==> src/rtl/parity_pkg.sv <==
// Shared types and helpers for the serial parity transmitter.
package parity_pkg;

  // Frame sequencing: idle, N data bits, one parity bit.
  typedef enum logic [1:0] {
    IDLE   = 2'd0,
    DATA   = 2'd1,
    PARITY = 2'd2
  } state_t;

  // Widest word calc_parity can reduce; narrower words are zero-extended,
  // which leaves the XOR reduction unchanged.
  localparam int unsigned MAX_WIDTH = 256;

  // Bit counter width: max(1, $clog2(n)) so N = 1 still gets a real flop.
  function automatic int unsigned cnt_width(input int unsigned n);
    return (n < 2) ? 1 : $clog2(n);
  endfunction

  // Parity bit such that the ones count over {parity, data} is odd when
  // odd_mode is set and even otherwise.
  function automatic logic calc_parity(input logic [MAX_WIDTH-1:0] data,
                                       input logic                 odd_mode);
    return (^data) ^ odd_mode;
  endfunction

endpackage

==> src/rtl/serial_parity_tx_if.sv <==
// Word-in / serial-out bundle for serial_parity_tx.
// slave is the transmitter side, master is the producer/consumer side.
interface serial_parity_tx_if #(
  parameter int unsigned N = 4
);
  logic [N-1:0] data_in;
  logic         data_valid;
  logic         data_ready;
  logic         odd_mode;
  logic [N:0]   parity_data;
  logic         parity;
  logic         ser_out;
  logic         ser_valid;
  logic         ser_last;
  logic         busy;

  modport slave (
    input  data_in, data_valid, odd_mode,
    output data_ready, parity_data, parity, ser_out, ser_valid, ser_last, busy
  );

  modport master (
    output data_in, data_valid, odd_mode,
    input  data_ready, parity_data, parity, ser_out, ser_valid, ser_last, busy
  );
endinterface

==> src/rtl/serial_parity_tx_parity_calc.sv <==
// Combinational parity generator with odd/even select.
module parity_calc
  import parity_pkg::*;
#(
  parameter int unsigned N = 4
) (
  input  logic [N-1:0] data,
  input  logic         odd_mode,
  output logic         parity
);

  // Reduce the word through the shared helper so all users agree on the rule.
  assign parity = calc_parity(MAX_WIDTH'(data), odd_mode);

endmodule

==> src/rtl/serial_parity_tx.sv <==
// Parity generator and LSB-first serialiser: accepts an N-bit word, exposes
// {parity, data} in parallel and streams N data bits then the parity bit.
module serial_parity_tx
  import parity_pkg::*;
#(
  parameter int unsigned N = 4
) (
  input  logic                 clk,
  input  logic                 rst,
  serial_parity_tx_if.slave    bus
);

  localparam int unsigned CNT_W = cnt_width(N);
  localparam logic [CNT_W-1:0] CNT_LAST = CNT_W'(N - 1);

  state_t           state_q, state_d;
  logic [N-1:0]     shift_q, shift_d;
  logic [CNT_W-1:0] cnt_q, cnt_d;
  logic             par_q, par_d;
  logic [N:0]       parity_data_q, parity_data_d;

  logic             in_parity;
  logic             accept;

  parity_calc #(.N(N)) u_parity_calc (
    .data     (bus.data_in),
    .odd_mode (bus.odd_mode),
    .parity   (in_parity)
  );

  // Ready in IDLE and in the final (parity) cycle so frames can run back to back;
  // forced low during reset so reset always wins over an accept.
  assign bus.data_ready = !rst && ((state_q == IDLE) || (state_q == PARITY));
  assign accept         = bus.data_valid && bus.data_ready;

  // Next-state logic: frame sequencing, shifting and capture of a new word.
  always_comb begin
    // NOTE: every variable gets a default first so no path leaves it unassigned (no latches).
    state_d       = state_q;
    shift_d       = shift_q;
    cnt_d         = cnt_q;
    par_d         = par_q;
    parity_data_d = parity_data_q;

    case (state_q)
      IDLE:    state_d = IDLE;
      DATA: begin
        shift_d = shift_q >> 1;
        cnt_d   = cnt_q + CNT_W'(1);
        if (cnt_q == CNT_LAST) state_d = PARITY;
      end
      PARITY:  state_d = IDLE;
      default: state_d = IDLE;
    endcase

    // A new word overrides the frame bookkeeping; parity is latched separately
    // so the bit being emitted is unaffected by a concurrent parity_data update.
    if (accept) begin
      shift_d       = bus.data_in;
      cnt_d         = '0;
      par_d         = in_parity;
      parity_data_d = {in_parity, bus.data_in};
      state_d       = DATA;
    end
  end

  // State and datapath registers with synchronous reset.
  always_ff @(posedge clk) begin
    // NOTE: sequential state uses non-blocking assignments so all flops update together.
    if (rst) begin
      state_q       <= IDLE;
      shift_q       <= '0;
      cnt_q         <= '0;
      par_q         <= 1'b0;
      parity_data_q <= '0;
    end else begin
      state_q       <= state_d;
      shift_q       <= shift_d;
      cnt_q         <= cnt_d;
      par_q         <= par_d;
      parity_data_q <= parity_data_d;
    end
  end

  // Serial outputs decoded from the current state.
  always_comb begin
    bus.ser_out   = 1'b0;
    bus.ser_valid = 1'b0;
    bus.ser_last  = 1'b0;
    case (state_q)
      DATA: begin
        bus.ser_out   = shift_q[0];
        bus.ser_valid = 1'b1;
      end
      PARITY: begin
        bus.ser_out   = par_q;
        bus.ser_valid = 1'b1;
        bus.ser_last  = 1'b1;
      end
      default: ;
    endcase
  end

  assign bus.busy        = (state_q != IDLE);
  assign bus.parity_data = parity_data_q;
  assign bus.parity      = parity_data_q[N];

endmodule

==> src/flat_wrapper.sv <==
// flat-port wrapper written by rule: the top's interface ports become plain ports
module serial_parity_tx_flat import parity_pkg::*;
#(
  parameter int unsigned N = 4
)
  (clk, rst, bus_data_in, bus_data_valid, bus_odd_mode, bus_data_ready, bus_parity_data, bus_parity, bus_ser_out, bus_ser_valid, bus_ser_last, bus_busy);
  serial_parity_tx_if #(.N(N)) bus_i ();
  input  logic clk;
  input  logic rst;
  input wire logic [$bits(bus_i.data_in)-1:0] bus_data_in;
  input wire logic [$bits(bus_i.data_valid)-1:0] bus_data_valid;
  input wire logic [$bits(bus_i.odd_mode)-1:0] bus_odd_mode;
  output wire logic [$bits(bus_i.data_ready)-1:0] bus_data_ready;
  output wire logic [$bits(bus_i.parity_data)-1:0] bus_parity_data;
  output wire logic [$bits(bus_i.parity)-1:0] bus_parity;
  output wire logic [$bits(bus_i.ser_out)-1:0] bus_ser_out;
  output wire logic [$bits(bus_i.ser_valid)-1:0] bus_ser_valid;
  output wire logic [$bits(bus_i.ser_last)-1:0] bus_ser_last;
  output wire logic [$bits(bus_i.busy)-1:0] bus_busy;
  assign bus_i.data_in = bus_data_in;
  assign bus_i.data_valid = bus_data_valid;
  assign bus_i.odd_mode = bus_odd_mode;
  assign bus_data_ready = bus_i.data_ready;
  assign bus_parity_data = bus_i.parity_data;
  assign bus_parity = bus_i.parity;
  assign bus_ser_out = bus_i.ser_out;
  assign bus_ser_valid = bus_i.ser_valid;
  assign bus_ser_last = bus_i.ser_last;
  assign bus_busy = bus_i.busy;
  serial_parity_tx #(.N(N)) u_core (.clk(clk), .rst(rst), .bus(bus_i));
endmodule
==> config.mk <==
export PLATFORM = asap7
export DESIGN_NAME = serial_parity_tx_flat
export DESIGN_NICKNAME = d
export VERILOG_FILES = /design/src/rtl/parity_pkg.sv /design/src/rtl/serial_parity_tx_if.sv /design/src/rtl/serial_parity_tx_parity_calc.sv /design/src/rtl/serial_parity_tx.sv /design/src/flat_wrapper.sv
export SDC_FILE = /design/constraint.sdc
export NUM_CORES = 1
export LEC_CHECK = 0
export BUFFER_PORTS_ARGS = -buffer_cell BUFx4_ASAP7_75t_R
export CAP_MARGIN = 20
export CORE_MARGIN = 1.2
export CORE_UTILIZATION = 55
export CORNER = TC
export CTS_BUF_LIST = BUFx4_ASAP7_75t_R BUFx8_ASAP7_75t_R
export DETAILED_ROUTE_END_ITERATION = 10
export HOLD_SLACK_MARGIN = 10.0
export PLACE_DENSITY = 0.82
export SLEW_MARGIN = 20
export SYNTH_ARGS = -nofsm -noshare
export SYNTH_HDL_FRONTEND = slang
export SYNTH_SLANG_ARGS = --single-unit
export TNS_END_PERCENT = 20
==> constraint.sdc <==
# times in ps, capacitances in fF
create_clock -name clk -period 299 [get_ports clk]
set_input_delay 29.9 -clock clk [delete_from_list [all_inputs] [get_ports clk]]
set_output_delay 29.9 -clock clk [all_outputs]
set_load 1 [all_outputs]
# After elaboration in Yosys (flattened, before gate mapping)
# Index checks and enable logic that the tools add are counted.
# word_totals
register_bits	14
elab_cells	32
input_bits	8
# op_classes
n_bitwise	2
reduce_logical	11
mux	8
n_eq_ne	4
n_addsub	1
# ops
operator	count
XOR reduction 256 bit	1
2-to-1 mux 4 bit	2
2-to-1 mux 1 bit	5
== test 2 bit, second input constant	2
nonzero test 2 bit	2
OR reduction 2 bit	2
inequality test 3 x 1 -> 1 bit, second input constant	1
OR reduction 3 bit	1
adder 2 x 1 -> 2 bit, second input constant	1
== test 2 x 1 -> 1 bit, second input constant	1
logical AND 1 bit	2
logical NOT 2 bit	1
one-hot mux 1 bit (2 select lines)	1
logical NOT 1 bit	1
logical OR 1 bit	1
inverter 1 bit	1
XOR 1 bit	1

# Longest topological paths before layout
# Gate-level depths: netlist of run 1.
# logic_depth
depth_word	5
depth_mapped	6
ltp_nobuf	4

# Cells and area by module
# Synthesis of run 1 repeated with hierarchy kept, for this count alone.
# unflattened
cells_unflattened	74
hier_area_um2	9.579
# by_module_without_submodules
mod	n_inst	cells_each	area_each_um2
serial_parity_tx	1	70	8.908
parity_calc	1	4	0.671

# Worst setup path before layout of run 1
# No wires, ideal clock.
# synth_timing
kind	flip-flop to flip-flop
from	register u_core.state_q[0]
to	register u_core.shift_q[0]
path_stages_with_launch	5
path_buffers	0
t_arrival_ps	167.2
synth_period_minus_slack_ps	187.9
t_required_ps	278.4
path_slack_ps	111.1
cell_sequence	DFFHQNx1 INVx1 AND2x2 OR3x1 AOI21x1
# synth_via
elab_chain_len	5
word_cells_on_any_way	8
cone_classes	eq/ne: 2; mux: 1; reduce/logical: 5
# synth_lines
element	line_no	rtl
start, declared	serial_parity_tx.sv:16	state_t state_q, state_d;
start signal, assigned	serial_parity_tx.sv:77	state_q <= state_d;
== test 2 bit or logical NOT 2 bit (tied branches)	serial_parity_tx.sv:33	assign bus.data_ready = !rst && ((state_q == IDLE) || (state_q == PARITY));
logical OR 1 bit	serial_parity_tx.sv:33	
logical AND 1 bit	serial_parity_tx.sv:33	
logical AND 1 bit	serial_parity_tx.sv:34	assign accept = bus.data_valid && bus.data_ready;
2-to-1 mux 4 bit or nonzero test 2 bit (tied branches)	n/a	
end signal, assigned	serial_parity_tx.sv:78	shift_q <= shift_d;
end, declared	serial_parity_tx.sv:17	logic [N-1:0] shift_q, shift_d;
# Parallel ways exist; a longest one is shown, timed or not.
# A chain may end at the register's enable or synchronous reset.

# Worst setup path in the final report of run 1
# layout_timing
from	register u_core.state_q[0]
to	output bus_ser_out
# layout_via
elab_chain_len	2
word_cells_on_any_way	3
cone_classes	eq/ne: 2; mux: 1
# layout_lines
element	line_no	rtl
== test 2 bit or == test 2 x 1 -> 1 bit (tied branches)	serial_parity_tx.sv:90	case (state_q)
one-hot mux 1 bit (2 select lines) (*)	serial_parity_tx.sv:90	
end, declared	flat_wrapper.sv:16	output wire logic [$bits(bus_i.ser_out)-1:0] bus_ser_out;
# Mark *: on every way between the ends. The rest lies on a longest branch, timed or not.

==> results of run 1 <==
## logic make-up (layout without fill, tap and decap cells)
logic type / count (synthesis) / in the layout / synth area share (%)
flip-flops: 13 / 13 / 41.5
AO/OA/AOI/OAI: 16 / 16 / 21.1
AND/OR/NAND/NOR: 18 / 18 / 17.4
buffers and inverters: 17 / 37 / 11.2
XOR/XNOR: 5 / 5 / 8.93
## through the flow
stage	area, um^2	setup WS (ps)	instances	utilization (%)	total power (uW)
2_1_floorplan	9.14	111	69	-	76.7
3_3_place_gp	11.4	101	112	75.7	85.2
3_5_place_dp	11.4	99.1	112	75.7	85.3
4_1_cts	11.9	50.9	117	78.9	123
5_1_grt	11.9	41.4	117	78.9	127
6_report	11.9	51.7	117	78.9	123
## power groups by stage
stage / registers [uW] / logic (uW) / clock network, uW
detailed placement: 59.7 / 25.6 / 0
global route: 58.0 / 27.2 / 42.0
global placement: 59.7 / 25.6 / 0
CTS: 58.0 / 25.9 / 39.6
floorplan: 59.5 / 17.2 / 0
finish: 57.9 / 25.7 / 39.8
## state kept, by name, summed over array words and instances (netlist names)
name and count:
u_core.bus.parity_data 5, u_core.cnt_q 2, u_core.shift_q 4, u_core.state_q 2
## cells in the final DEF, fill, tap and decap left out
| cell type | n |
|---|---|
| NOR2x1 | 1 |
| AOI21x1 | 4 |
| NAND2x1 | 6 |
| OR3x1 | 6 |
| XOR2x2 | 1 |
| XNOR2x2 | 3 |
| AND2x2 | 3 |
| OAI22x1 | 1 |
| AND3x2 | 1 |
| DFFHQNx1 | 13 |
| AO32x1 | 4 |
| XNOR2x1 | 1 |
| INVx4 | 1 |
| AO21x1 | 1 |
| OA21x2 | 2 |
| AOI22x1 | 3 |
| BUFx2 | 1 |
| BUFx4 | 22 |
| AND3x1 | 1 |
| OA211x2 | 1 |
| INVx1 | 13 |
## path summary, 6_finish.rpt
check                                          startpoint                   endpoint  slack [ps]  cells past startpoint
worst max register to register          u_core.state_q[0]  u_core.bus.parity_data[2]          95                      3
worst max-delay path                    u_core.state_q[0]                bus_ser_out          52                      4
worst min-delay path                       bus_data_in[0]          u_core.shift_q[0]          15                      3
worst min register to register  u_core.bus.parity_data[1]  u_core.bus.parity_data[1]          64                      2
## cell type report
class                      count  area (um^2)
clock buffer                   4        0.408
tap                           28        0.816
fill                          86         3.19
inverter                      14        0.656
sequential                    13         3.79
multi-input combinational     39         4.33
timing repair buffer          19         1.91
## metal layers
layer | track usage [%] | wire length, um | vias up
M1 | - | - | 265
M2 | 11.2 | 61 | 325
M3 | 8.97 | 72 | 30
M4 | 2.20 | 10 | 17
M5 | 2.77 | 9 | 0
M6 | 0 | 0 | 0
M7 | 0 | 0 | -
## timing repair
action                    4_1_cts  5_1_grt
hold endpoints to repair        4        0
hold buffers                    1        0
setup buffers                   0        0
## worst reg2reg max path: stages (launching register included)
cell,delay (ps)
DFFHQNx1,71
AND3x2,58
NOR2x1,32
AO32x1,38
==> metrics.yaml, run 1 <==
yosys:
  synthCells: 69
  ys_async_sr_fraction_pct: 0
  synth-seq-cells: 13
  syn_area_um2: 9.14
  yosysWarningCount: 1
  yosys-top-cells-area: "DFFHQNx1 41%, INVx1 6.2%, NAND2x1 5.7%"
  ys.flop_type: "DFFHQNx1"
  synth_top_area_share_pct: 41.5
  yosysUniqueCellTypes: 21
  synth_area_leader_cell: "DFFHQNx1"
  syn-num-nets: 77
  synthTopCellsByCount: "13 x DFFHQNx1, 13 x INVx1, 6 x NAND2x1, 6 x OR3x1"
  avgSynthCellArea_um2: 0.132
  synth_seq_area_share_pct: 41.5
placed_design:
  port_buffers: 18
  dp_hpwl_um: 123
  gp_congestion: 0.484
hold_path:
  hp-class: "in2reg"
die:
  start_util_pct: 60.5
  coreArea_um2: 15.1
  die_h_um: 6.48
  ioPinCount: 19
  die_x_um: 6.48
  rows: 14
  die_area_um2: 41.9
grt:
  grt_max_degree: 12
  grt_pass1_vias: 625
  grt_pass1_wl_um: 267
  gr-total-overflow: 0
  track_usage_pct: 5.08
worst_setup_path:
  critPathLaunchType: "register"
  critical-path-top-delay-family: "flip-flops"
  cpPeakStageDelay_ps: 71
  path_class: "reg2out"
  worst-path-buf-inv: 2
  path_cells: "INVx1 > NAND2x1 > OAI22x1 > BUFx4"
  worstPathArrival_ps: 217
  path_max_fanout: 6
  cp.required_ps: 269
  cp-end-kind: "output port"
  cp_slowest_cell: "DFFHQNx1"
cts:
  ctsLongestPathBuffers: 2
  path_clk_slew_ps: 17
  cts_htree_levels: 1
  cts_tree: "done"
  clk_latency_ps: 48
  cts_made_buffers: 3
  ctsResizeCount: 0
  root_buffer: "BUFx4"
  cts.sink_count: 13
drt:
  dr.pass1.iters: 2
  drt-initial-drc-count: 15
  ant_nets: 0
  wl_um: 154
  via_per_inst: 5.44
  wl_per_cell_um: 1.32
  via_count: 637
  drc: 0
finish:
  nets: 98
  layout-drive-gt1-share_pct: 39.3
  antenna_cells: 0
  area_delta_synth_final_pct: 30.3
sta:
  fmax_mhz: 4040
  min_period_ps: 247
  setup_tns_ps: 0
  whs_ps: 14.7
  drv_slew: 0
  rsz0062_at_grt: "false"
  finClkSkew_ps: 1.84
  setup_viol: 0
  relSlewSlack_pct: 83.5
  worst_pin_slew_ps: 52.7
  hold_violations: 0
  finalCritPeriodShare_pct: 82.7
power_and_ir_drop:
  power_frac_clock_pct: 32.2
  leakagePower_uw: 0.0106
  power_density_nw_per_um2: 10400
  peakVddDrop_v: 0.00292
  pwr-share-comb_pct: 20.9
  p_int_uw: 94.2
  seqPwrFrac_pct: 46.9
  p_sw_uw: 29.2
  switching_share_pct: 23.6
run_status:
  status: "finished, final reports clean"
flow_run:
  maxCapViolCount: 0
(Power assumes the default switching activity.)
==> run 2: changes to the inputs <==
- ABC_AREA: default -> 1
- CORE_ASPECT_RATIO: default -> 0.9
- CORE_UTILIZATION: 55 -> 49
- PLACE_DENSITY: 0.82 -> 0.77
- clock period: 299 -> 200 ps (I/O delays scaled with it)
==> run 2 against run 1 <==
Against the previous run:
- the flow now finishes with violations (negative setup slack)
- hold slack gained 2.5 ps
- sequential cell count stayed put
- first-iteration DRC count is 60% higher
- sequential power rose by 47%
- cell area grew 12%
- synthesized cell count is 8.7% higher
- non-clock buffer count rose by 7
- die area rose by 14%
- total power increased by 55%
- clock-buffer cell count stayed put
- clock skew fell by 0.19 ps
- largest cell class unchanged
- largest power group unchanged
- highest routed layer unchanged
==> metrics.yaml, run 2 <==
worst_setup_path:
  worstSetupStartpoint: "u_core.state_q[0]"
  path_max_fanout: 3
  r2r_cells: 5
  rrSetupSlack_ps: 3
  reg2reg_from: "u_core.state_q[0]"
  path_class: "reg2out"
  critPathLaunchType: "register"
  cp.required_ps: 180
  cp-end-kind: "output port"
  timing.rr.end: "u_core.shift_q[3]"
  worstPathArrival_ps: 191
yosys:
  yosysMostFrequentCell: "INVx1"
  ys.flop_type: "DFFHQNx1"
  syn-num-nets: 83
  avgSynthCellArea_um2: 0.133
  synth_top_area_share_pct: 38.0
  yosys-top-cells-area: "DFFHQNx1 38%, INVx1 7.0%, XOR2x2 6.4%"
  synth-seq-cells: 13
  synth_fa_ha_area_share_pct: 0
  ys_async_sr_fraction_pct: 0
  synthCells: 75
  synth_comb_area_leader: "simple AND/OR/NAND/NOR gates"
  synthSimpleGateAreaFrac_pct: 21.6
  synth-compound-area-share_pct: 17.4
  syn_area_um2: 9.99
  yosysUniqueCellTypes: 21
  synthTopCellsByCount: "16 x INVx1, 13 x DFFHQNx1, 6 x AO21x1, 6 x OA21x2"
  synth_seq_area_share_pct: 38.0
  synth-xor-area-share_pct: 8.03
  yosysWarningCount: 1
  synth_area_leader_cell: "DFFHQNx1"
drt:
  dr_wl_m3_um: 65
  ant_nets: 0
  drt-initial-drc-count: 24
  via_per_inst: 5.06
  m4_length_um: 15
  via_count: 668
  dr.pass1.iters: 2
  wl_m2_um: 60
  wl_um: 156
  wl_per_cell_um: 1.18
  drc: 0
power_and_ir_drop:
  peakVddDrop_v: 0.00513
  power_density_nw_per_um2: 14300
  leakagePower_uw: 0.0133
sta:
  finalCritPeriodShare_pct: 106
  hold_violations: 0
  relSlewSlack_pct: 85.8
  setup_viol: 3
  min_period_ps: 211
  setup_tns_ps: -27.3
  fmax_mhz: 4730
  worst_pin_slew_ps: 45.4
  whs_ps: 17.2
  worst_slack_ps: -11.3
  drv_slew: 0
  finClkSkew_ps: 1.65
  rsz0062_at_grt: "true"
die:
  coreArea_um2: 19.0
  die_h_um: 6.68
  start_util_pct: 52.5
  die_x_um: 7.16
  ioPinCount: 19
  rows: 15
  die_area_um2: 47.8
grt:
  track_usage_pct: 4.95
  grt_pass1_vias: 675
  grt_max_degree: 11
  gr-total-overflow: 0
  grt_pass1_wl_um: 284
finish:
  layout_common_cells: "19 x BUFx4, 15 x INVx1, 13 x DFFHQNx1"
  largest_reg_flops: 5
  antenna_cells: 0
  layout-drive-gt1-share_pct: 52.0
  final-instance-count-excl-fill: 132
  final_core_util_pct: 70.1
  fill_cells: 102
  area_delta_synth_final_pct: 33.6
  nets: 111
  final_common_cell: "BUFx4"
cts:
  ctsLongestPathBuffers: 2
  clk_latency_ps: 49
  cts_tree: "done"
  cts_made_buffers: 3
  cts.sink_count: 13
  cts_htree_levels: 1
  path_clk_slew_ps: 17
  root_buffer: "BUFx4"
hold_path:
  min_to: "u_core.shift_q[3]"
  min-delay-start: "rst"
  worstHoldPathCells: 4
  hp-class: "in2reg"
placed_design:
  place_inst: 123
  dp_hpwl_um: 124
  port_buffers: 18
  gp_congestion: 0.458
run_status:
  violations: "negative setup slack"
  status: "finished, violations left"
flow_run:
  maxCapViolCount: 0
[run 2: power breakdown]
part	total [uW]	leakage, uW	internal (uW)	switching, uW
clock	60.9	0.000477	35.8	25.1
sequential	85.2	0.00290	83.0	2.12
combinational	44.6	0.00990	25.9	18.7
[run 2: through the flow]
step	worst slack (ps)	total power, uW	cell area [um^2]
after floorplan	6.68	119	9.99
after global placement	12.7	130	12.4
after detailed placement	11.3	130	12.4
after CTS	-12.0	192	13.3
after global routing	-18.8	197	13.3
final	-11.3	191	13.3
[run 2: cell families (layout without fill, tap and decap cells)]
family,Yosys count,count (layout)
buffers and inverters,21,48
AOI/OAI and AO/OA,17,17
DFF,13,13
and+or+nand+nor,19,19
xor gates and xnor gates,5,5
[run 2: worst max-delay path by stage]
stage / cells past startpoint / end
6_report: 4 / bus_ser_out
5_1_grt: 4 / bus_data_ready
4_1_cts: 4 / bus_ser_out
3_5_place_dp: 4 / u_core.shift_q[2]
3_3_place_gp: 4 / bus_ser_out
2_1_floorplan: 5 / u_core.shift_q[3]
[run 2: worst max-delay path, stage by stage, from the launching register on]
cell	delay, ps
DFFHQNx1	64
INVx2	16
NOR2x1	15
AO22x1	29
BUFx4f	19
[run 2: repair_timing]
item,CTS,global route
endpoints found under the hold margin,3,0
pin swaps,4,2
hold buffers,1,0
setup buffers,4,0
resized for setup,5,1
setup endpoints to repair,4,9
[run 2: metal layers]
| layer | share of wire [%] | track usage [%] | vias up |
|---|---|---|---|
| M2 | 38 | 9.78 | 336 |
| M5 | 9.6 | 4.20 | 0 |
| M7 | 0 | 0 | - |
| M3 | 42 | 8.18 | 32 |
| M6 | 0 | 0 | 0 |
| M4 | 9.6 | 2.64 | 15 |
| M1 | - | - | 285 |
[run 2: final cells by class]
cell class                 instances  area, um^2  area share (%)
inverter                          18       0.919            6.89
tap                               30       0.875            6.56
clock buffer                       4       0.408            3.06
timing repair buffer              26        2.65            19.9
sequential                        13        3.79            28.4
multi-input combinational         41        4.69            35.2
==> run 3: changes to the inputs <==
- CORE_UTILIZATION: 49 -> 35
- PLACE_DENSITY: 0.77 -> 0.59
==> run 3 against run 2 <==
Against the previous run:
- sequential power is essentially flat
- via count shrank 3.6%
- hold slack lost 0.45 ps
- cell area grew 1.7%
- sequential cell count is the same
- first-iteration DRC count shrank 54%
- the run still ends with negative setup slack unresolved
- final cell count grew 4.5%
- critical endpoint is now bus_data_ready
- worst setup slack lost 3.2 ps
- wire length grew 1.9%
- clock skew grew 0.26 ps
- sequential share of layout area shrank 0.49 points
==> metrics.yaml, run 3 (same netlist as run 2, synthesis figures left out) <==
drt:
  drc: 0
  dr_wl_m3_um: 68
  m4_length_um: 14
  dr.pass1.iters: 2
  ant_nets: 0
  drt-initial-drc-count: 11
  via_per_inst: 4.67
  via_count: 644
  wl_per_cell_um: 1.15
  wl_m2_um: 68
  wl_um: 159
  topRoutingLayerUsed: "M5"
power_and_ir_drop:
  leakagePower_uw: 0.0135
  peakVddDrop_v: 0.00677
  power_density_nw_per_um2: 13600
sta:
  relSlewSlack_pct: 86.2
  finClkSkew_ps: 1.91
  drv_slew: 0
  worst_pin_slew_ps: 44.2
  worst_slack_ps: -14.5
  min_period_ps: 215
  setup_tns_ps: -37.3
  finalCritPeriodShare_pct: 107
  rsz0062_at_grt: "true"
  fmax_mhz: 4660
  hold_violations: 0
  setup_viol: 3
grt:
  grt_pass1_wl_um: 271
  grt_max_degree: 11
  track_usage_pct: 3.47
  gr-total-overflow: 0
  grt_pass1_vias: 665
finish:
  final_core_util_pct: 50.2
  layout_common_cells: "18 x BUFx4, 15 x INVx1, 13 x DFFHQNx1"
  final_common_cell: "BUFx4"
  area_delta_synth_final_pct: 35.9
  final-instance-count-excl-fill: 138
  layout-drive-gt1-share_pct: 53.9
  largest_reg_flops: 5
  antenna_cells: 0
  nets: 111
run_status:
  violations: "negative setup slack"
  status: "finished, violations left"
flow_run:
  maxCapViolCount: 0
cts:
  path_clk_slew_ps: 17
  cts.sink_count: 13
  ctsLongestPathBuffers: 2
  cts_tree: "done"
  cts_made_buffers: 3
  clk_latency_ps: 49
  cts_htree_levels: 1
  root_buffer: "BUFx4"
die:
  coreArea_um2: 27.0
  die_x_um: 8.03
  die_h_um: 7.47
  rows: 18
  start_util_pct: 36.9
  ioPinCount: 19
  die_area_um2: 60.0
placed_design:
  dp_slack_ps: 10.6
  place_inst: 129
  dp_hpwl_um: 137
  port_buffers: 18
  gp_congestion: 0.456
worst_setup_path:
  cp-end-kind: "output port"
  path_max_fanout: 4
  critPathLaunchType: "register"
  path_class: "reg2out"
  worstPathArrival_ps: 195
  cp.required_ps: 180
hold_path:
  hp-class: "in2reg"
[run 3: timing repair]
item                                   CTS  global route
resized for setup                        7             3
pin swaps                                4             2
endpoints found under the hold margin    3             0
setup buffers                            4             0
setup endpoints to repair                4             6
hold buffers                             1             0
[run 3: critical path, cell delays in order (launching register included)]
cell      delay [ps]
DFFHQNx1          66
INVx2             16
BUFx3             22
NOR2x1            12
BUFx4             29
[run 3: cell type report]
type	count	area, um^2
fill	148	13.5
inverter	18	0.919
clock inverter	1	0.0583
tap	36	1.05
sequential	13	3.79
timing repair buffer	26	2.68
multi-input combinational	41	4.77
clock buffer	3	0.306
[run 3: worst paths after layout]
| kind | start | to | slack (ps) | depth (start not counted) |
|---|---|---|---|---|
| worst max-delay path | u_core.state_q[0] | bus_data_ready | -15 | 4 |
| worst min-delay path | rst | u_core.state_q[0] | 17 | 4 |
| worst max register to register | u_core.state_q[0] | u_core.shift_q[3] | 5 | 5 |
| worst min register to register | u_core.bus.parity_data[3] | u_core.bus.parity_data[3] | 65 | 2 |
[run 3: routing by layer]
layer | global-route usage, % | vias to the layer above
M1 | - | 285
M2 | 6.92 | 320
M5 | 1.31 | 0
M4 | 2.61 | 10
M3 | 6.27 | 29
M6 | 0 | 0
M7 | 0 | -
[run 3: power breakdown]
part / leakage, uW / internal, uW / switching [uW] / total [uW]
clock network: 0.000409 / 28.3 / 26.3 / 54.6
logic: 0.0102 / 26.1 / 19.0 / 45.1
registers: 0.00290 / 82.9 / 2.24 / 85.2
total: 0.0135 / 137 / 47.5 / 185
[run 3: through the flow]
| stage | hold slack [ps] | cell area [um^2] | power (uW) |
|---|---|---|---|
| after floorplan | 32.1 | 9.99 | 119 |
| after global placement | 55.1 | 12.5 | 130 |
| after detailed placement | 55.3 | 12.5 | 130 |
| after CTS | 17.0 | 13.5 | 186 |
| after global routing | 17.4 | 13.6 | 190 |
| final | 16.7 | 13.6 | 185 |
